## config.mk

```make
export PLATFORM = ihp-sg13g2
export DESIGN_NAME = reg_bank_shadow
export DESIGN_NICKNAME = d
export VERILOG_FILES = /design/src/rtl/reg_bank_pkg.sv /design/src/rtl/reg_bank_sticky.sv /design/src/rtl/reg_bank_shadow.sv
export SDC_FILE = /design/constraint.sdc
export NUM_CORES = 1
export LEC_CHECK = 0
export ABC_AREA = 1
export BUFFER_PORTS_ARGS = -buffer_cell sg13g2_buf_2
export CORE_MARGIN = 22
export CORE_UTILIZATION = 56
export CTS_CLUSTER_DIAMETER = 30
export DETAILED_ROUTE_END_ITERATION = 10
export HOLD_SLACK_MARGIN = 0.02
export PLACE_DENSITY = 0.82
export SYNTH_ARGS = -nofsm -noshare
export SYNTH_HDL_FRONTEND = slang
export SYNTH_HIERARCHICAL = 1
export SYNTH_SLANG_ARGS = --single-unit
```

## constraint.sdc

```tcl
create_clock -name eim_clk -period 1.9 [get_ports eim_clk]
set_input_delay 0.19 -clock eim_clk [delete_from_list [all_inputs] [get_ports eim_clk]]
set_output_delay 0.19 -clock eim_clk [all_outputs]
set_load 0.05 [all_outputs]
```

## src/rtl/reg_bank_pkg.sv

```systemverilog
// reg_bank_pkg
// Shared definitions for the shadowed register bank and the EIM decoder:
// register offsets relative to BASE_ADDR, the commit FSM state type and
// the access-type encoding used on the EIM register port.
package reg_bank_pkg;

    localparam int OFF_STATUS      = 0;
    localparam int OFF_STICKY      = 1;
    localparam int OFF_IRQ_MASK    = 2;
    localparam int OFF_SHADOW_STAT = 3;
    localparam int OFF_CTRL_BASE   = 4;

    typedef enum logic {
        CS_IDLE,
        CS_PENDING
    } commit_state_t;

    // Bit 1 = write strobe, bit 0 = read strobe.
    typedef enum logic [1:0] {
        ACC_NONE       = 2'b00,
        ACC_READ       = 2'b01,
        ACC_WRITE      = 2'b10,
        ACC_READ_WRITE = 2'b11
    } acc_type_t;

    function automatic acc_type_t acc_decode(input logic rd, input logic wr);
        return acc_type_t'({wr, rd});
    endfunction

endpackage

```

## src/rtl/reg_bank_sticky.sv

```systemverilog
// reg_bank_sticky
// Registers the level status inputs, captures rising edges into sticky
// bits (write-1-to-clear, a new rise beats a clear in the same cycle) and
// produces a registered, masked interrupt.
//
// Ports:
//   eim_clk, eim_rst_n  clock, async active-low reset
//   status_in           level status inputs
//   w1c                 clear mask from a STICKY write (0 when no write)
//   irq_mask            per-bit interrupt enable
//   status_q            registered status_in
//   sticky_q            captured rising edges
//   status_irq          |(sticky_q & irq_mask), registered
module reg_bank_sticky
    import reg_bank_pkg::*;
#(
    parameter int STAT_W = 8
) (
    input  logic              eim_clk,
    input  logic              eim_rst_n,
    input  logic [STAT_W-1:0] status_in,
    input  logic [STAT_W-1:0] w1c,
    input  logic [STAT_W-1:0] irq_mask,
    output logic [STAT_W-1:0] status_q,
    output logic [STAT_W-1:0] sticky_q,
    output logic              status_irq
);

    always_ff @(posedge eim_clk or negedge eim_rst_n) begin
        if (!eim_rst_n) begin
            status_q   <= '0;
            sticky_q   <= '0;
            status_irq <= 1'b0;
        end else begin
            status_q   <= status_in;
            // Rise term is OR'd after the clear so set wins.
            sticky_q   <= (sticky_q & ~w1c) | (status_in & ~status_q);
            status_irq <= |(sticky_q & irq_mask);
        end
    end

endmodule

```

## src/rtl/reg_bank_shadow.sv

```systemverilog
// reg_bank_shadow
// Register bank for the detector control path. Control registers are
// double-buffered: writes land in a shadow copy and are promoted to the
// active copy (ctrl_out) together when commit_req arrives at a frame
// boundary. Also hosts status/sticky/irq-mask registers.
//
// Build option: REG_BANK_SHADOW_EN enables the shadow copy and commit FSM.
// Without it, control writes go straight to the active copy, shadow_pending
// is 0 and commit_req is only acknowledged.
//
// Ports:
//   eim_clk, eim_rst_n   clock, async active-low reset
//   reg_addr, reg_data   access address / write data
//   reg_data_index       write strobe
//   reg_read_index       read strobe
//   reg_read_out         read data, held until the next read
//   read_data_en         one-cycle read-valid pulse
//   addr_err             one-cycle pulse for an out-of-range access
//   status_in            level status inputs
//   status_irq           masked sticky interrupt
//   commit_req           frame-boundary commit request
//   commit_done          one-cycle commit acknowledge
//   shadow_pending       shadow written since the last commit
//   ctrl_out             active control values, reg k at [k*DATA_W +: DATA_W]
//
// Commit FSM:
//   state      | meaning
//   CS_IDLE    | shadow equals active
//   CS_PENDING | control write(s) since the last commit
module reg_bank_shadow
    import reg_bank_pkg::*;
#(
    parameter int                ADDR_W       = 16,
    parameter int                DATA_W       = 16,
    parameter int                NUM_CTRL     = 32,
    parameter int                STAT_W       = 8,
    parameter logic [ADDR_W-1:0] BASE_ADDR    = 16'h0100,
    parameter logic [DATA_W-1:0] CTRL_RST_VAL = '0
) (
    input  logic                       eim_clk,
    input  logic                       eim_rst_n,
    input  logic [ADDR_W-1:0]          reg_addr,
    input  logic [DATA_W-1:0]          reg_data,
    input  logic                       reg_data_index,
    input  logic                       reg_read_index,
    output logic [DATA_W-1:0]          reg_read_out,
    output logic                       read_data_en,
    output logic                       addr_err,
    input  logic [STAT_W-1:0]          status_in,
    output logic                       status_irq,
    input  logic                       commit_req,
    output logic                       commit_done,
    output logic                       shadow_pending,
    output logic [NUM_CTRL*DATA_W-1:0] ctrl_out
);

    logic [ADDR_W-1:0] offset;
    logic [ADDR_W-1:0] ctrl_idx;
    logic              in_range;
    logic              ctrl_hit;
    logic              ctrl_wr;
    logic              mask_wr;
    logic [STAT_W-1:0] sticky_w1c;
    logic [STAT_W-1:0] irq_mask_q;
    logic [STAT_W-1:0] status_q;
    logic [STAT_W-1:0] sticky_q;
    logic [DATA_W-1:0] rd_mux;
    acc_type_t         acc;

    logic [DATA_W-1:0] active_q [NUM_CTRL];

    always_comb begin
        acc      = acc_decode(reg_read_index, reg_data_index);
        offset   = reg_addr - BASE_ADDR;
        // The lower-bound test catches addresses below BASE_ADDR, which
        // would otherwise wrap to a large offset.
        in_range = (reg_addr >= BASE_ADDR) &&
                   (offset < ADDR_W'(OFF_CTRL_BASE + NUM_CTRL));
        ctrl_hit = in_range && (offset >= ADDR_W'(OFF_CTRL_BASE));
        ctrl_idx = offset - ADDR_W'(OFF_CTRL_BASE);
        ctrl_wr  = reg_data_index && ctrl_hit;
        mask_wr  = reg_data_index && in_range && (offset == ADDR_W'(OFF_IRQ_MASK));
        sticky_w1c = (reg_data_index && in_range && (offset == ADDR_W'(OFF_STICKY)))
                     ? reg_data[STAT_W-1:0] : '0;
    end

    reg_bank_sticky #(
        .STAT_W (STAT_W)
    ) u_sticky (
        .eim_clk    (eim_clk),
        .eim_rst_n  (eim_rst_n),
        .status_in  (status_in),
        .w1c        (sticky_w1c),
        .irq_mask   (irq_mask_q),
        .status_q   (status_q),
        .sticky_q   (sticky_q),
        .status_irq (status_irq)
    );

    always_ff @(posedge eim_clk or negedge eim_rst_n) begin
        if (!eim_rst_n) begin
            irq_mask_q <= '0;
        end else if (mask_wr) begin
            irq_mask_q <= reg_data[STAT_W-1:0];
        end
    end

`ifdef REG_BANK_SHADOW_EN
    logic [DATA_W-1:0] shadow_q [NUM_CTRL];
    commit_state_t     state_q;
    commit_state_t     state_nxt;
    logic              commit_apply;

    always_ff @(posedge eim_clk or negedge eim_rst_n) begin
        if (!eim_rst_n) begin
            state_q <= CS_IDLE;
        end else begin
            state_q <= state_nxt;
        end
    end

    always_comb begin
        state_nxt    = state_q;
        commit_apply = 1'b0;
        case (state_q)
            CS_IDLE: begin
                if (ctrl_wr) state_nxt = CS_PENDING;
            end
            CS_PENDING: begin
                commit_apply = commit_req;
                // A write coincident with the commit keeps us pending.
                if (commit_req && !ctrl_wr) state_nxt = CS_IDLE;
            end
            default: state_nxt = CS_IDLE;
        endcase
    end

    assign shadow_pending = (state_q == CS_PENDING);

    // Promotion copies the pre-write shadow, so a coincident control write
    // is held back for the next commit.
    always_ff @(posedge eim_clk or negedge eim_rst_n) begin
        if (!eim_rst_n) begin
            for (int k = 0; k < NUM_CTRL; k++) begin
                shadow_q[k] <= CTRL_RST_VAL;
                active_q[k] <= CTRL_RST_VAL;
            end
        end else begin
            for (int k = 0; k < NUM_CTRL; k++) begin
                if (ctrl_wr && (ctrl_idx == ADDR_W'(k))) shadow_q[k] <= reg_data;
                if (commit_apply) active_q[k] <= shadow_q[k];
            end
        end
    end
`else
    assign shadow_pending = 1'b0;

    always_ff @(posedge eim_clk or negedge eim_rst_n) begin
        if (!eim_rst_n) begin
            for (int k = 0; k < NUM_CTRL; k++) begin
                active_q[k] <= CTRL_RST_VAL;
            end
        end else begin
            for (int k = 0; k < NUM_CTRL; k++) begin
                if (ctrl_wr && (ctrl_idx == ADDR_W'(k))) active_q[k] <= reg_data;
            end
        end
    end
`endif

    always_comb begin
        ctrl_out = '0;
        for (int k = 0; k < NUM_CTRL; k++) begin
            ctrl_out[k*DATA_W +: DATA_W] = active_q[k];
        end
    end

    always_comb begin
        rd_mux = '0;
        if (in_range) begin
            if (offset == ADDR_W'(OFF_STATUS)) begin
                rd_mux = DATA_W'(status_q);
            end else if (offset == ADDR_W'(OFF_STICKY)) begin
                rd_mux = DATA_W'(sticky_q);
            end else if (offset == ADDR_W'(OFF_IRQ_MASK)) begin
                rd_mux = DATA_W'(irq_mask_q);
            end else if (offset == ADDR_W'(OFF_SHADOW_STAT)) begin
                rd_mux = DATA_W'(shadow_pending);
            end else begin
                for (int k = 0; k < NUM_CTRL; k++) begin
                    if (ctrl_idx == ADDR_W'(k)) begin
`ifdef REG_BANK_SHADOW_EN
                        rd_mux = shadow_q[k];
`else
                        rd_mux = active_q[k];
`endif
                    end
                end
            end
        end
    end

    always_ff @(posedge eim_clk or negedge eim_rst_n) begin
        if (!eim_rst_n) begin
            reg_read_out <= '0;
            read_data_en <= 1'b0;
            addr_err     <= 1'b0;
            commit_done  <= 1'b0;
        end else begin
            if (reg_read_index) reg_read_out <= rd_mux;
            read_data_en <= reg_read_index;
            addr_err     <= (acc != ACC_NONE) && !in_range;
            commit_done  <= commit_req;
        end
    end

endmodule

```

## ihp-sg13g2_excerpts/config.mk

```make
# From ihp-sg13g2/config.mk (excerpt)
# A value set with ?= is a default, which the design's own settings replace.
export DONT_USE_CELLS += \
sg13g2_lgcp_1 \
sg13g2_sighold \
sg13g2_slgcp_1 \
sg13g2_dfrbp_2
export MIN_ROUTING_LAYER    ?= Metal2
export MAX_ROUTING_LAYER    ?= Metal5
```

## ihp-sg13g2_excerpts/tech.lef

```lef
# From ihp-sg13g2/lef/sg13g2_tech.lef (excerpt)
LAYER Metal2
  TYPE ROUTING ;
  DIRECTION VERTICAL ;
  PITCH 0.48 ;
  WIDTH 0.20 ;
END Metal2
LAYER Metal3
  TYPE ROUTING ;
  DIRECTION HORIZONTAL ;
  PITCH 0.42 ;
  WIDTH 0.20 ;
END Metal3
LAYER Metal4
  TYPE ROUTING ;
  DIRECTION VERTICAL ;
  PITCH 0.48 ;
  WIDTH 0.20 ;
END Metal4
LAYER Metal5
  TYPE ROUTING ;
  DIRECTION HORIZONTAL ;
  PITCH 0.42 ;
  WIDTH 0.20 ;
END Metal5
# From ihp-sg13g2/lef/sg13g2_stdcell.lef (excerpt)
SITE CoreSite
  CLASS CORE ;
  SIZE 0.48 BY 3.78 ;
END CoreSite
```

## ihp-sg13g2_excerpts/setRC.tcl

```tcl
# From ihp-sg13g2/setRC.tcl (excerpt)
# kohm/um and pF/um, for estimates until the routed wires are extracted.
set_layer_rc -layer Metal2 -resistance 2.53519E-03 -capacitance 1.69121E-04
set_layer_rc -layer Metal3 -resistance 1.54329E-03 -capacitance 1.82832E-04
set_layer_rc -layer Metal4 -resistance 6.31424E-04 -capacitance 1.66454E-04
set_layer_rc -layer Metal5 -resistance 6.84051E-04 -capacitance 8.57431E-05
set_wire_rc -signal -resistance 2.07259E-03 -capacitance 1.73072E-04
set_wire_rc -clock -resistance 2.48603E-03 -capacitance 1.44812E-04
```

## ihp-sg13g2_excerpts/cells.lib

```liberty
/* An excerpt, not the whole library; the values are those that the flow read. It holds, for a
   selection of cell families, the type with the most instances after synthesis of the first run. It
   also covers part of the worst setup path after synthesis of the first run. Delay tables are given
   for some arcs of that path. Where several tables fit an arc's edges, the slowest sets its delay;
   tables that set no delay on this path are left out. Other cells, attributes and tables are
   omitted. */
/* ihp-sg13g2/lib/sg13g2_stdcell_typ_1p20V_25C.lib */
library (sg13g2_stdcell_typ_1p20V_25C) {
  delay_model : table_lookup;
  capacitive_load_unit (1,pf);
  leakage_power_unit : "1pW";
  time_unit : "1ns";
  voltage_unit : "1V";
  input_threshold_pct_fall : 50;
  input_threshold_pct_rise : 50;
  nom_temperature : 25;
  nom_voltage : 1.2;
  output_threshold_pct_fall : 50;
  output_threshold_pct_rise : 50;
  slew_lower_threshold_pct_fall : 20;
  slew_lower_threshold_pct_rise : 20;
  slew_upper_threshold_pct_fall : 80;
  slew_upper_threshold_pct_rise : 80;
  operating_conditions (sg13g2_stdcell_typ_1p20V_25C) {
    process : 1;
    temperature : 25;
    voltage : 1.2;
  }
  lu_table_template (TIMING_DELAY_7x7ds1) {
    variable_1 : input_net_transition;
    variable_2 : total_output_net_capacitance;
  }
  cell (sg13g2_dfrbpq_1) {
    area : 48.9888;
    cell_leakage_power : 510.516;
    pin (Q) {
      direction : "output";
      function : "IQ";
    }
    pin (CLK) {
      direction : "input";
      capacitance : 0.00276968;
    }
    pin (D) {
      direction : "input";
      capacitance : 0.00141962;
    }
    pin (RESET_B) {
      direction : "input";
      capacitance : 0.00508666;
    }
    ff (IQ,IQN) {
      clear : "RESET_B'";
      clocked_on : "CLK";
      next_state : "D";
    }
  }
  cell (sg13g2_inv_1) {
    area : 5.4432;
    cell_leakage_power : 63.0032;
    pin (Y) {
      direction : "output";
      function : "!(A)";
    }
    pin (A) {
      direction : "input";
      capacitance : 0.00286745;
    }
  }
  cell (sg13g2_nand2_1) {
    area : 7.2576;
    cell_leakage_power : 81.2456;
    pin (Y) {
      direction : "output";
      function : "!(A*B)";
    }
    pin (A) {
      direction : "input";
      capacitance : 0.00288593;
    }
    pin (B) {
      direction : "input";
      capacitance : 0.00297812;
    }
  }
  cell (sg13g2_nor2_1) {
    area : 7.2576;
    cell_leakage_power : 82.9235;
    pin (Y) {
      direction : "output";
      function : "!(A+B)";
    }
    pin (A) {
      direction : "input";
      capacitance : 0.00304068;
    }
    pin (B) {
      direction : "input";
      capacitance : 0.00291906;
    }
  }
  cell (sg13g2_nor2_2) {
    area : 10.8864;
    pin (Y) {
      direction : "output";
      function : "!(A+B)";
      timing () {
        related_pin : "B";
        timing_sense : negative_unate;
        timing_type : combinational;
        cell_rise (TIMING_DELAY_7x7ds1) {
          index_1 ("0.0186, 0.0966, 0.174, 0.3294, 0.6408, 1.263, 2.5074");
          index_2 ("0.001, 0.0234, 0.039, 0.0648, 0.108, 0.18, 0.3");
          values ( \
            "0.0310609, 0.0993172, 0.144975, 0.219761, 0.344584, 0.552478, 0.899323", \
            "0.0515849, 0.133242, 0.179925, 0.255235, 0.380412, 0.588677, 0.935714", \
            "0.062146, 0.161613, 0.212425, 0.289809, 0.415365, 0.623506, 0.970105", \
            "0.0767924, 0.204997, 0.266687, 0.354271, 0.486423, 0.696637, 1.04305", \
            "0.0960221, 0.26652, 0.346924, 0.456857, 0.612191, 0.839146, 1.19266", \
            "0.121341, 0.34647, 0.454533, 0.599503, 0.797765, 1.07213, 1.46405", \
            "0.153764, 0.45101, 0.594452, 0.790402, 1.05603, 1.41106, 1.90204" \
          );
        }
      }
    }
    pin (A) {
      direction : "input";
      capacitance : 0.00580332;
    }
    pin (B) {
      direction : "input";
      capacitance : 0.00560432;
    }
  }
  cell (sg13g2_o21ai_1) {
    area : 9.072;
    cell_leakage_power : 126.64;
    pin (Y) {
      direction : "output";
      function : "!((A1+A2)*B1)";
      timing () {
        related_pin : "B1";
        timing_sense : negative_unate;
        timing_type : combinational;
        when : "(!A1 * A2)";
        cell_fall (TIMING_DELAY_7x7ds1) {
          index_1 ("0.0186, 0.0966, 0.174, 0.3294, 0.6408, 1.263, 2.5074");
          index_2 ("0.001, 0.0234, 0.039, 0.0648, 0.108, 0.18, 0.3");
          values ( \
            "0.0305325, 0.125421, 0.189685, 0.295857, 0.473533, 0.769475, 1.2627", \
            "0.0513187, 0.164905, 0.230136, 0.336448, 0.514298, 0.81075, 1.30396", \
            "0.0623565, 0.198658, 0.268314, 0.376429, 0.554242, 0.850408, 1.34397", \
            "0.0764785, 0.250706, 0.332275, 0.450627, 0.633447, 0.929889, 1.42266", \
            "0.0946925, 0.325776, 0.429484, 0.57201, 0.778373, 1.08925, 1.58432", \
            "0.116567, 0.429012, 0.565673, 0.750947, 1.00547, 1.36629, 1.89842", \
            "0.139551, 0.558188, 0.747135, 0.995308, 1.33004, 1.78661, 2.42144" \
          );
        }
      }
    }
    pin (A1) {
      direction : "input";
      capacitance : 0.00337155;
    }
    pin (A2) {
      direction : "input";
      capacitance : 0.0033406;
    }
    pin (B1) {
      direction : "input";
      capacitance : 0.00320963;
    }
  }
}
```

# --- After elaboration in Yosys (flattened, before gate mapping) ---
# Cells that the tools add are included.
op_classes:
  n_addsub: 2
  mul: 0
  div_mod_pow: 0
  magnitude_cmp: 3
  n_eq_ne: 34
  shifts: 0
  mux: 38
  bitwise_logic: 6
  reduce_logical: 44
ops:
  columns: ["op", "n"]
  rows:
  - ["two-way mux 16 bit", 37]
  - ["== test 16 x 5 -> 1 bit, second input constant", 16]
  - ["== test 16 x 4 -> 1 bit, second input constant", 8]
  - ["== test 16 x 2 -> 1 bit, second input constant", 4]
  - ["== test 16 x 3 -> 1 bit, second input constant", 4]
  - ["logical AND 1 bit", 39]
  - ["== test 16 x 1 -> 1 bit, second input constant", 2]
  - ["zero test 16 bit", 2]
  - ["AND 8 bit", 3]
  - [">= comparator 16 x 3 -> 1 bit, second input constant", 1]
  - [">= comparator 16 x 9 -> 1 bit, second input constant", 1]
  - ["less-than comparator 16 x 6 -> 1 bit, second input constant", 1]
  - ["NOT 8 bit", 2]
  - ["subtractor 16 x 3 -> 16 bit, second input constant", 1]
  - ["subtractor 16 x 9 -> 16 bit, second input constant", 1]
  - ["two-way mux 8 bit", 1]
  - ["bitwise OR 8 bit", 1]
  - ["OR reduction 8 bit", 1]
  - ["nonzero test 2 bit", 1]
  - ["zero test 1 bit", 1]
totals:
  reg_bits: 556
  latchBits: 0
  ramBits: 0
  mem_bits_ro: 0
  in_bits: 45
  word_cells: 167
  memories: 0

# --- Longest topological paths before layout ---
# Gate-level depths: netlist of the first run.
depth:
  depth_word: 40
  mapped_depth: 20
  depth_no_buf: 16

# --- By module ---
# The synthesis of the first run kept the hierarchy.
modules_own_cells:
  columns: ["module", "instances", "cells_each", "area_each_um2", "seq_area_each_um2"]
  rows:
  - ["reg_bank_shadow", 1, 3164, 50207.7, 26405.0]
  - ["reg_bank_sticky", 1, 56, 1173.9, 832.8]

# --- Worst setup path after synthesis of the first run ---
# Ideal clock, no wire load.
synth_timing:
  path_kind: "in2reg"
  startpoint: "in reg_addr[9]"
  endpoint: "reg active_q, in the netlist ctrl_out[75]"
  setup_ns: 0.126
  arrival_time_ns: 1.541
  path_slack_ns: 0.233
  cell_stages: 14
  n_path_buf: 6
  cell_sequence: "buf_8 -> nor2_2 -> nand4_1 -> xor2_1 -> nand4_1 -> buf_8 -> buf_16 -> buf_16 -> nor2_2 -> nand2_2 -> buf_8 -> buf_16 -> nand2_1 -> o21ai_1"
synth_via:
  elab_chain_len: 6
  word_cells_on_any_way: 10
  classes_between: "2 x add/sub; 3 x order compare; 1 x eq/ne; 4 x reduce/logical"
synth_lines:
  columns: ["element", "line_no", "source"]
  rows:
  - ["start: declaration", "reg_bank_shadow.sv:42", "input logic [ADDR_W-1:0] reg_addr,"]
  - ["branches (longest 5 deep; another with subtractor 16 x 9 -> 16 bit)", null, null]
  - ["logical AND 1 bit (*)", "reg_bank_shadow.sv:165", "if (ctrl_wr && (ctrl_idx == ADDR_W'(k))) active_q[k] <= reg_data;"]
  - ["end signal: indexed assignment", "reg_bank_shadow.sv:165", null]
  - ["end: declaration", "reg_bank_shadow.sv:70", "logic [DATA_W-1:0] active_q [NUM_CTRL];"]
# Every way passes the cells marked *.
# A chain may end at the register's enable or synchronous reset.

# --- Worst setup path in the final report of the first run ---
layout_timing:
  startpoint: "in reg_addr[2]"
  endpoint: "reg active_q, in the netlist ctrl_out[503]"
layout_via:
  elab_chain_len: 6
  word_cells_on_any_way: 10
  classes_between: "2 x add/sub; 3 x order compare; 1 x eq/ne; 4 x reduce/logical"
layout_lines:
  columns: ["element", "line_no"]
  rows:
  - ["branches (longest 5 deep; another with subtractor 16 x 9 -> 16 bit)", null]
  - ["logical AND 1 bit (*)", "reg_bank_shadow.sv:165"]
# Marks and branches as above.

# --- Use of the excerpt's cells after synthesis of the first run ---
synth_cell_usage:
  columns: ["cell_type", "n", "total_area_um2"]
  rows:
  - ["nand2_1", 984, 7141.5]
  - ["dfrbpq_1", 556, 27237.8]
  - ["o21ai_1", 539, 4889.8]
  - ["nor2_1", 204, 1480.6]
  - ["inv_1", 143, 778.4]
  - ["nor2_2", 67, 729.4]
  - ["other types (24)", 727, 9124.3]
  - ["total", 3220, 51381.7]

# --- Worst setup path after synthesis of the first run, arc by arc ---
# Ideal clock, no wire load.
synth_path_start:
  path_kind: "in2reg"
  input_arrival_ns: 0.1900
synth_arcs:
  columns: ["cell_type", "arc", "edges", "in_slew_ns", "output_load_pF", "cell_delay_ns", "out_arrival_ns"]
  rows:
  - ["buf_8", "A to X", "fall to fall", 0.0000, 0.0144, 0.0589, 0.2489]
  - ["nor2_2", "B to Y", "fall to rise", 0.0204, 0.0198, 0.0890, 0.3379]
  - ["nand4_1", "A to Y", "rise to fall", 0.0984, 0.0076, 0.1386, 0.4765]
  - ["xor2_1", "B to X", "fall to rise", 0.1283, 0.0155, 0.1760, 0.6525]
  - ["nand4_1", "D to Y", "rise to fall", 0.1549, 0.0084, 0.1836, 0.8362]
  - ["buf_8", "A to X", "fall to fall", 0.1340, 0.0417, 0.1270, 0.9631]
  - ["buf_16", "A to X", "fall to fall", 0.0351, 0.0659, 0.0825, 1.0456]
  - ["buf_16", "A to X", "fall to fall", 0.0287, 0.0727, 0.0807, 1.1263]
  - ["nor2_2", "B to Y", "fall to rise", 0.0297, 0.0203, 0.0945, 1.2208]
  - ["nand2_2", "A to Y", "rise to fall", 0.1028, 0.0084, 0.0696, 1.2904]
  - ["buf_8", "A to X", "fall to fall", 0.0518, 0.0560, 0.0984, 1.3887]
  - ["buf_16", "A to X", "fall to fall", 0.0372, 0.0383, 0.0786, 1.4673]
  - ["nand2_1", "A to Y", "fall to rise", 0.0237, 0.0033, 0.0308, 1.4982]
  - ["o21ai_1", "B1 to Y", "rise to fall", 0.0572, 0.0014, 0.0428, 1.5410]
synth_capture:
  arrival_time_ns: 1.5410
  required_time_ns: 1.7736
  path_slack_ns: 0.2326

==> results by group, run 1 <==
Run status
  • Failing checks: fanout limit, setup timing
  • Status: complete, but fails checks

Cells and area
  • Sequential Area: 0.0272 mm^2
  • Multi-input gate area: about 0.019 mm^2
  • Fill count: 3205
  • ANT cells: 0
  • Ratio of cells with drive above 1 in the final layout: 29.8%
  • Final core utilization: 76.2%
  • P&R area growth vs syn: 33.9%
  • Non-filler cells, final: 4486
  • Post-layout net count: 4449

Logic synthesis
  • Avg Inst Size Synth: 16.0 um^2
  • Synth Instances: about 3.2k
  • Top cell type's share of synthesized area: 53.0%
  • Synth Warn #: 4
  • Synth unique cells: 30
  • Synthesized net count: 3265
  • Seq cells post-synth: 556
  • Post-synthesis sequential area ratio: a little over half
  • Netlist Area Pre-Place: 0.0514 mm^2
  • Top cells by area, synth: dfrbpq_1, nand2_1, o21ai_1, buf_8, nor2_1
  • Cell taking the most area after synthesis: dfrbpq_1

Global routing
  • Largest net degree at the start of global routing: 17
  • Vias in the first global route: 28.9k
  • First-pass GRT wire length: 282000 um
  • Grt Metal2 use: 48.6%
  • Metal4 GRT Util: 7.16%
  • Gr busiest metal: Metal2
  • Total track usage: 21.9%
  • Grt total ovfl: 0
  • Initial antenna violation count: 0
  • Metal3 Track Usage GR: 33.1%

Timing
  • Max Slew Vio Count: 0
  • WHS: 0.128 ns
  • Tcrit/Tclk final: 108%
  • Unrepaired setup endpoints after global routing: yes
  • Hold Vio Cnt, Final: 0
  • Number of max-fanout violations in the final report: 1
  • Slew @ Worst Pin: ~0.47 ns
  • Rel. slew slack: 81.4%
  • Max Clk Rate: 488 MHz
  • Setup_tns: -2.65 ns
  • Skew final: 0.0181 ns
  • Final WS setup: -0.148 ns
  • Setup violators final: 76
  • Tmin final: approximately 2.0 ns

Power
  • Power Total: 37.1 mW
  • Power Density: 540 mW/mm^2
  • LEAKAGE: roughly 2100 nW
  • VDD IR-drop max: 19.0 mV

Detailed routing
  • Metal2 WL: 81300 um
  • First drt pass iteration count: 6
  • Initial DRC count: 4983
  • Routed WL: between 200000 and 250000 um
  • DRT antenna net count: 0
  • DR WL/cell: 48.1 um
  • Via-to-Cell Ratio: 7.35
  • Vias: 33.0k
  • DR DRC count: 0
  • Routed wl Metal4: 40900 um
  • WL Metal3: just under 90000 um

Placed design
  • Buffers on Ports: 576
  • Post-DP HPWL: about 160000 um
  • GPL Wtd Cong: 0.683
  • Dpl cells: 4182

Setup path
  • Startpoint types: input pin
  • Critical path class: in -> reg
  • Crit path max fanout: 8
  • Arrival @ worst endpoint: 2.27 ns
  • CP Data Required Time: 2.12 ns
  • CP Capture Type: register

Die
  • Std cell rows: 79
  • Initial Utilization: 56.9%
  • CORE AREA: 0.0903 mm^2
  • Chip height: 347 um
  • Die area: 0.120 mm^2
  • DIE WIDTH: 347 um
  • I/O pin cnt: 578
  • Tap cells: 0

CTS
  • Clock buffer depth: 4
  • Root Buffer: buf_16
  • Num CTS Buffers: between 150 and 200
  • CTS tree: done
  • H-tree depth: 5
  • Clock-pin slew on the worst setup and hold paths: approximately 0.020 ns
  • Clock latency on the worst-skew pair: about 0.41 ns
  • Clock Sinks: between 500 and 600

Hold path
  • Hold crit path type: in -> reg

Run
  • Max_cap viols: 0
-- final cells by class --
cell class | instances | share of cell area [%]
Multi-Input combinational cell | 2258 | 27.5
Tie cell | 1 | 0.0105
Sequential cell | 556 | 39.6
Timing Repair Buffer | 1265 | 18.5
Clock buffer | 199 | 12.6
Clock inverter | 58 | 0.599
Inverter | 149 | 1.21
-- cells in the mapped netlist, drive strengths merged --
cell,number
a21oi,25
a22oi,9
and2,3
and3,1
buf,256
dfrbpq,556
inv,149
nand2,1045
nand2b,18
nand3,59
nand3b,2
nand4,11
nor2,271
nor2b,173
nor3,100
o21ai,539
tielo,1
xnor2,1
xor2,1
-- path summary, 6_finish.rpt --
kind	start	endpoint	slack, ns	cells after the start
worst max-delay path	reg_addr[2]	ctrl_out[503]	-0.15	17
worst min-delay path	reg_read_index	read_data_en	0.13	2
worst max register to register	ctrl_out[418]	reg_read_out[2]	0.72	8
worst min register to register	u_sticky/status_q[6]	u_sticky/sticky_q[6]	0.28	1
max in group asynchronous	eim_rst_n	ctrl_out[292]	0.59	6
min in group asynchronous	eim_rst_n	commit_done	0.42	2
-- power by group --
part	switching, mW	internal (mW)
sequential	0.0204	15.9
combinational	0.633	0.204
clock	5.74	14.7
total	6.39	30.7
-- cells in the final DEF (no fill, tap or decap), types with 9 or more instances in the layout --
cell,netlist,routed
nand2_1,984,951
buf_2,11,695
dfrbpq_1,556,556
o21ai_1,539,539
buf_1,57,365
nor2_1,204,194
buf_16,13,186
inv_1,143,167
nor2b_1,142,142
buf_4,73,119
nor3_1,100,95
nand2_2,61,94
buf_8,102,87
nor2_2,67,77
nand3_1,59,59
nor2b_2,31,31
inv_2,5,28
a21oi_1,24,23
nand2b_1,17,17
inv_4,1,12
dlygate4sd3_1,0,12
nand4_1,11,11
a22oi_1,9,9
-- worst max-delay path, stage by stage --
cell     delay [ns]
buf_2          0.07
nor2_2         0.10
buf_2          0.13
inv_4          0.04
nor2_2         0.09
o21ai_1        0.12
nor2_2         0.11
nand4_1        0.33
buf_4          0.22
buf_16         0.10
buf_16         0.07
nor2_2         0.12
buf_8          0.13
nand2_2        0.07
buf_8          0.10
buf_16         0.08
o21ai_1        0.20
-- metrics by stage --
| stage | setup slack (ns) | instance area (um^2) |
|---|---|---|
| finish | -0.148 | 68800 |
| global route | -0.137 | 68800 |
| CTS | 0.0161 | 68000 |
| detailed placement | -0.320 | 58800 |
| global placement | -0.337 | 58800 |
| floorplan | 0.233 | 51400 |
-- repair_timing --
action / in CTS / in global routing
hold buffers: 12 / 0
setup buffers: 1 / 35
resized for setup: 4 / 78
pin swaps: 3 / 18
endpoints found under the hold margin: 20 / 0
setup endpoints to repair: 10 / 206
-- routing by layer --
layer | vias up | part of all wire, %
Metal1 | 13200 | -
Metal4 | 492 | 19
Metal5 | - | 2.2
Metal2 | 15300 | 38
Metal3 | 3957 | 41
-- registers in the layout, summed over array words and instances (netlist names) --
register and cells:
ctrl_out 512, reg_read_out 16, irq_mask_q 8, u_sticky/status_q 8, u_sticky/sticky_q 8, addr_err 1, commit_done 1, read_data_en 1
u_sticky/status_irq 1
-- cells by family (layout without fill, tap and decap cells) --
| family | count (synthesis) | count (layout) | synth area share (%) |
|---|---|---|---|
| buffers and inverters | 405 | 1671 | 10.5 |
| XOR/XNOR | 2 | 2 | 0.0565 |
| AO/OA/AOI/OAI | 573 | 573 | 10.2 |
| other | 1 | 1 | 0.0141 |
| flip-flops | 556 | 556 | 53.0 |
| AND/OR/NAND/NOR | 1683 | 1683 | 26.3 |
Note: power is estimated with default switching activity, not from simulation.
==> run 2, diff against run 1 <==
--- a/config.mk
+++ b/config.mk
@@ -7,12 +7,14 @@
 export LEC_CHECK = 0
 export ABC_AREA = 1
 export BUFFER_PORTS_ARGS = -buffer_cell sg13g2_buf_2
+export CELL_PAD_IN_SITES_DETAIL_PLACEMENT = 0
+export CELL_PAD_IN_SITES_GLOBAL_PLACEMENT = 1
 export CORE_MARGIN = 22
-export CORE_UTILIZATION = 56
+export CORE_UTILIZATION = 44
 export CTS_CLUSTER_DIAMETER = 30
 export DETAILED_ROUTE_END_ITERATION = 10
 export HOLD_SLACK_MARGIN = 0.02
-export PLACE_DENSITY = 0.82
+export PLACE_DENSITY_LB_ADDON = 0.1
 export SYNTH_ARGS = -nofsm -noshare
 export SYNTH_HDL_FRONTEND = slang
 export SYNTH_HIERARCHICAL = 1
==> constraint.sdc (replaced) <==
create_clock -name eim_clk -period 2.2 [get_ports eim_clk]
set_input_delay 0.22 -clock eim_clk [delete_from_list [all_inputs] [get_ports eim_clk]]
set_output_delay 0.22 -clock eim_clk [all_outputs]
set_load 0.05 [all_outputs]
==> run 2 against run 1 <==
Net effect: the flow finishes with violations (fanout limit); cell count shrank 0.40%; via count decreased by 12%; design area is essentially flat; first-iteration DRC count down 44%; clock skew is 0.0085 ns lower; sequential cell count unchanged; highest routed layer unchanged.
==> results by group, run 2 (synthesized netlist as in run 1, its figures left out) <==
Timing
  • Slew @ Worst Pin: 0.529 ns (+0.0624 ns)
  • Max Clk Rate: 499 MHz
  • Hold Vio Cnt, Final: 0 (unchanged)
  • WHS: 0.134 ns (+0.00673 ns)
  • Unrepaired setup endpoints after global routing: no
  • Tcrit/Tclk final: 91.1%
  • Final WS setup: 0.196 ns (+0.344 ns)
  • Max Slew Vio Count: 0 (unchanged)
  • Tmin final: 2.00 ns
  • Skew final: 0.00954 ns (-0.00852 ns)
  • Number of max-fanout violations in the final report: 1 (unchanged)
  • Rel. slew slack: 78.9% (-2.5 points)
  • Setup violators final: 0 (-100%)

Global routing
  • Grt Metal2 use: 41.4% (-7.1 points)
  • Metal4 GRT Util: 1.13% (-6.0 points)
  • Vias in the first global route: 27.4k (-5.4%)
  • Gr busiest metal: Metal2
  • Metal3 Track Usage GR: 29.5% (-3.6 points)
  • Largest net degree at the start of global routing: 17 (unchanged)
  • Initial antenna violation count: 0 (unchanged)
  • First-pass GRT wire length: 276000 um (-2.1%)
  • Grt total ovfl: 0 (unchanged)
  • Total track usage: 17.7% (-4.1 points)

CTS
  • Num CTS Buffers: 207 (+20%)
  • Clock buffer depth: 4 (unchanged)
  • Clock latency on the worst-skew pair: 0.41 ns (about the same)
  • Post-CTS setup buffers: 0 (-1)
  • Cells resized by post-CTS repair: 0 (-4)
  • Clock Sinks: 556 (unchanged)
  • Root Buffer: buf_16
  • Clock-pin slew on the worst setup and hold paths: 0.02 ns (about the same)
  • H-tree depth: 5 (unchanged)
  • CTS tree: done

Cells and area
  • Post-layout net count: 4399 (-1.1%)
  • Most frequent cells in the layout: nand2_1, buf_2, dfrbpq_1
  • Ratio of cells with drive above 1 in the final layout: 28.4% (-1.4 points)
  • Final core utilization: 59.2% (-17 points)
  • P&R area growth vs syn: 33.9% (about the same)
  • Number of flip-flops in the largest register: 512 (unchanged)
  • Most common cell after layout, fill and taps aside: nand2_1
  • ANT cells: 0 (unchanged)
  • Fill count: 6188 (+93%)
  • Non-filler cells, final: 4468 (-0.40%)

Setup path
  • Arrival @ worst endpoint: 2.29 ns (+0.02 ns)
  • CP Capture Type: register
  • Critical path class: in -> reg
  • R2R depth: 8 (unchanged)
  • Startpoint types: input pin
  • Crit path max fanout: 8 (unchanged)
  • CP Data Required Time: 2.48 ns (+0.36 ns)

Die
  • I/O pin cnt: 578 (unchanged)
  • Chip height: 386 um (+11%)
  • Initial Utilization: 44.3% (-13 points)
  • DIE WIDTH: 386 um (+11%)
  • CORE AREA: 0.116 mm^2 (+29%)
  • Die area: 0.149 mm^2 (+24%)
  • Std cell rows: 90 (+14%)
  • Tap cells: 0 (unchanged)

Placed design
  • Post-DP HPWL: 174000 um (+11%)
  • GPL Wtd Cong: 0.638 (-6.6%)
  • Pre-CTS setup slack: -0.129 ns (+0.191 ns)
  • Buffers on Ports: 576 (unchanged)
  • Dpl cells: 4134 (-1.1%)

Detailed routing
  • Vias: 29.1k (-12%)
  • DRT antenna net count: 0 (unchanged)
  • Routed WL: 208000 um (-3.5%)
  • Initial DRC count: 2793 (-44%)
  • DR DRC count: 0 (unchanged)
  • Via-to-Cell Ratio: 6.52 (-11%)
  • First drt pass iteration count: 5 (-1)
  • DR WL/cell: 46.6 um (-3.1%)

Power
  • Power Density: 495 mW/mm^2 (-8.2%)
  • LEAKAGE: 3520 nW (+68%)
  • Power Total: 34.1 mW (-8.3%)
  • VDD IR-drop max: 14.3 mV (-25%)

Run status
  • Failing checks: fanout limit
  • Status: complete, but fails checks

Hold path
  • Hold depth: 3 (+1)
  • Hold crit path type: in -> reg

Run
  • Max_cap viols: 0 (unchanged)
==> run 2: per-stage QoR <==
step                      instance area, um^2  setup TNS (ns)
after floorplan                         51400               0
after global placement                  58100          -0.431
after detailed placement                58100          -0.730
after CTS                               68800               0
after global routing                    68800               0
final                                   68800               0
==> run 2: final timing paths <==
check                                startpoint                   end  slack (ns)
setup / recovery                    reg_addr[5]       reg_read_out[0]        0.20
hold / removal                      reg_data[3]          ctrl_out[19]        0.13
setup reg to reg                  ctrl_out[335]      reg_read_out[15]        0.91
hold reg to reg            u_sticky/status_q[1]  u_sticky/sticky_q[1]        0.29
max in group asynchronous             eim_rst_n         ctrl_out[257]        1.15
min in group asynchronous             eim_rst_n           commit_done        0.20
==> run 2: area by class of cell <==
type | instances | area, um^2 | share of cell area (%)
flip-flops and latches | 556 | 27200 | 39.6
multi-input cells | 2258 | 18700 | 27.2
repair buffers | 1181 | 11400 | 16.6
clock buffers | 226 | 9880 | 14.4
inverters | 149 | 826 | 1.20
clock inverters | 97 | 664 | 0.965
tie cells | 1 | 7.26 | 0.0106
==> run 2: worst max-delay path, cell delays in order <==
cell,delay (ns)
buf_2,0.07
nor2_2,0.11
nand2_2,0.08
nor2b_2,0.08
nand3_1,0.12
nand2_1,0.08
nor2_2,0.05
nand4_1,0.05
buf_4,0.14
buf_4,0.13
buf_1,0.18
nor2_2,0.16
buf_1,0.10
nand2_1,0.03
nor2b_1,0.19
nand2_1,0.22
nor2_1,0.12
nand2_2,0.07
nor2_2,0.05
nor2_1,0.03
==> run 2: timing repair <==
item | 4_1_cts | 5_1_grt
setup endpoints to repair | 0 | 0
endpoints found under the hold margin | 19 | 0
hold buffers | 11 | 0
==> run 2: metal layers <==
layer / up-vias / wire length [um]
Metal3: 1649 / 96300
Metal5: - / 677
Metal2: 14300 / 95400
Metal4: 51 / 16000
Metal1: 13200 / -
==> run 2: report_power, final <==
group          total, mW  switching, mW  internal, mW
Clock               19.7           5.12          14.5
Sequential          13.7         0.0253          13.7
Combinational      0.675          0.522         0.153
==> run 3, diff against run 2 <==
==> constraint.sdc (replaced) <==
create_clock -name eim_clk -period 2.1 [get_ports eim_clk]
set_input_delay 0.21 -clock eim_clk [delete_from_list [all_inputs] [get_ports eim_clk]]
set_output_delay 0.21 -clock eim_clk [all_outputs]
set_load 0.05 [all_outputs]
==> run 3 against run 2 <==
Net effect: the flow still finishes with violations (fanout limit); sequential power increased by 5%; worst hold slack improved by 0.041 ns; worst setup slack got worse by 0.11 ns; cell count increased by 1.2%; largest power group unchanged; highest routed layer unchanged; non-clock buffer count increased by 68; clock power increased by 7%; via count increased by 1.0%.
==> results by group, run 3 (synthesized netlist as in run 1, its figures left out) <==
Run status
  • Status: complete, but fails checks
  • Failing checks: fanout limit

Placed design
  • GPL Wtd Cong: 0.620 (-2.9%)
  • DP Area: 0.0589 mm^2 (+1.5%)
  • Post-DP HPWL: 176000 um (+1.2%)
  • Pre-CTS setup slack: -0.219 ns (-0.0898 ns)
  • Buffers on Ports: 576 (unchanged)

Cells and area
  • Ratio of cells with drive above 1 in the final layout: 29.1% (+0.67 points)
  • P&R area growth vs syn: 36.3%
  • Number of flip-flops in the largest register: 512 (unchanged)
  • Final core utilization: 60.3% (+1.1 points)
  • Design area: 0.0700 mm^2 (+1.8%)
  • ANT cells: 0 (unchanged)
  • Most common cell after layout, fill and taps aside: nand2_1
  • Fill count: 6212 (+0.39%)
  • Most frequent cells in the layout: nand2_1, buf_2, dfrbpq_1
  • Post-layout net count: 4456 (+1.3%)

Die
  • Die area: 0.149 mm^2 (unchanged)
  • I/O pin cnt: 578 (unchanged)
  • Initial Utilization: 44.3% (unchanged)
  • Std cell rows: 90 (unchanged)
  • CORE AREA: 0.116 mm^2 (unchanged)
  • DIE WIDTH: 386 um (unchanged)
  • Tap cells: 0 (unchanged)
  • Chip height: 386 um (unchanged)

CTS
  • Clock buffer depth: 4 (unchanged)
  • Clock-pin slew on the worst setup and hold paths: 0.02 ns (about the same)
  • Clock latency on the worst-skew pair: 0.46 ns (+0.05 ns)
  • Post-CTS setup buffers: 0 (unchanged)
  • Clock Sinks: 556 (unchanged)
  • H-tree depth: 5 (unchanged)
  • CTS tree: done
  • Root Buffer: buf_16
  • Num CTS Buffers: 196 (-5.3%)

Timing
  • Unrepaired setup endpoints after global routing: no
  • Number of max-fanout violations in the final report: 1 (unchanged)
  • Hold Vio Cnt, Final: 0 (unchanged)
  • Rel. slew slack: 76.7% (-2.3 points)
  • Max Clk Rate: 498 MHz
  • Skew final: 0.0820 ns (+0.0725 ns)
  • Max Slew Vio Count: 0 (unchanged)
  • Slew @ Worst Pin: 0.585 ns (+0.0565 ns)
  • Setup violators final: 0 (unchanged)
  • Tcrit/Tclk final: 95.7%
  • Tmin final: 2.01 ns
  • Final WS setup: 0.0900 ns (-0.106 ns)

Setup path
  • CP Capture Type: register
  • Arrival @ worst endpoint: 2.27 ns (-0.02 ns)
  • Critical path class: in -> reg
  • Crit path max fanout: 8 (unchanged)
  • Critical path cell sequence: buf_2 -> nor2_2 -> buf_1 -> nand3_1 -> nand2_1 -> nand3_1 -> nor2_2 -> nand4_1 -> buf_4 -> buf_4 -> buf_1 -> nor2_2 -> nand2_1 -> nand2_1 -> nor2b_1 -> nand2_1 -> nor2_1 -> nand2_1 -> nor2_2 -> nor2_2
  • CP Data Required Time: 2.36 ns (-0.12 ns)
  • CP max stage cell: nand2_1
  • CP peak stage delay: 0.26 ns (+0.04 ns)
  • Startpoint types: input pin

Global routing
  • Vias in the first global route: 27.7k (+1.3%)
  • Grt Metal2 use: 41.6% (+0.20 points)
  • Metal3 Track Usage GR: 29.6% (+0.090 points)
  • Total track usage: 17.9% (+0.19 points)
  • Gr busiest metal: Metal2
  • Metal4 GRT Util: 1.45% (+0.32 points)
  • Largest net degree at the start of global routing: 17 (unchanged)
  • Initial antenna violation count: 1 (+1)
  • First-pass GRT wire length: 279000 um (+1.3%)
  • Grt total ovfl: 0 (unchanged)

Detailed routing
  • Via-to-Cell Ratio: 6.51 (-0.20%)
  • DR WL/cell: 46.6 um (about the same)
  • DRT antenna net count: 0 (unchanged)
  • First drt pass iteration count: 5 (unchanged)
  • Routed WL: 211000 um (+1.2%)
  • Vias: 29.4k (+1.0%)
  • Initial DRC count: 2725 (-2.4%)
  • DR DRC count: 0 (unchanged)

Run
  • Max_cap viols: 0 (unchanged)

Hold path
  • Hold crit path type: in -> reg

Power
  • VDD IR-drop max: 18.3 mV (+28%)
  • LEAKAGE: 3450 nW (-2.0%)
  • Power Density: 517 mW/mm^2 (+4.5%)
==> run 3: cell types whose count changed in the layout (fill, tap and decap cells not counted), sizes merged <==
cell,change
buf,+70
inv,-22
dlygate4sd3,+7
==> run 3: layer usage <==
layer | up-vias | share of wire [%] | wire length (um)
Metal1 | 13300 | - | -
Metal2 | 14500 | 46 | 96000
Metal3 | 1625 | 46 | 96800
Metal4 | 86 | 7.9 | 16700
Metal5 | - | 0.65 | 1370
==> run 3: critical path, delay by kind of cell <==
family	cells	cell delay [ns]
buffers and inverters	5	0.56
AND/OR/NAND/NOR	15	1.50
==> run 3: path summary, 6_finish.rpt <==
path / from / endpoint / slack, ns / depth (start not counted)
worst max-delay path: reg_addr[8] / reg_read_out[1] / 0.09 / 20
worst min-delay path: reg_addr[5] / addr_err / 0.18 / 5
worst max register to register: ctrl_out[5] / reg_read_out[5] / 0.81 / 8
worst min register to register: u_sticky/status_q[7] / u_sticky/sticky_q[7] / 0.28 / 1
max in group asynchronous: eim_rst_n / u_sticky/sticky_q[0] / 0.82 / 6
min in group asynchronous: eim_rst_n / ctrl_out[448] / 0.38 / 2
==> run 3: layout make-up <==
class | instances | area [um^2] | share of cell area, %
flip-flops and latches | 556 | 27200 | 38.9
clock buffers | 235 | 10200 | 14.6
tie cells | 1 | 7.26 | 0.0104
repair buffers | 1249 | 12400 | 17.7
multi-input cells | 2258 | 18700 | 26.8
inverters | 149 | 826 | 1.18
clock inverters | 75 | 535 | 0.764
==> run 3: power breakdown <==
part	internal, mW	total [mW]	switching (mW)
Clock	15.7	21.1	5.38
Sequential	14.4	14.4	0.0260
Combinational	0.177	0.721	0.543
Total	30.3	36.2	5.95
==> run 3: timing repair <==
| action | in CTS | in global routing |
|---|---|---|
| hold buffers | 12 | 6 |
| resized for setup | 0 | 1 |
| hold endpoints to repair | 21 | 12 |
| endpoints found under the setup margin | 0 | 1 |
==> run 3: stage by stage <==
step	hold WS (ns)	total power, mW	TNS [ns]	cells
finish	0.175	36.2	0	4523
global route	0.0322	36.7	0	4523
CTS	0.0715	36.1	0	4517
detailed placement	0.278	15.2	-5.27	4195
global placement	0.276	15.2	-3.61	4195
floorplan	0.242	14.7	0	3220
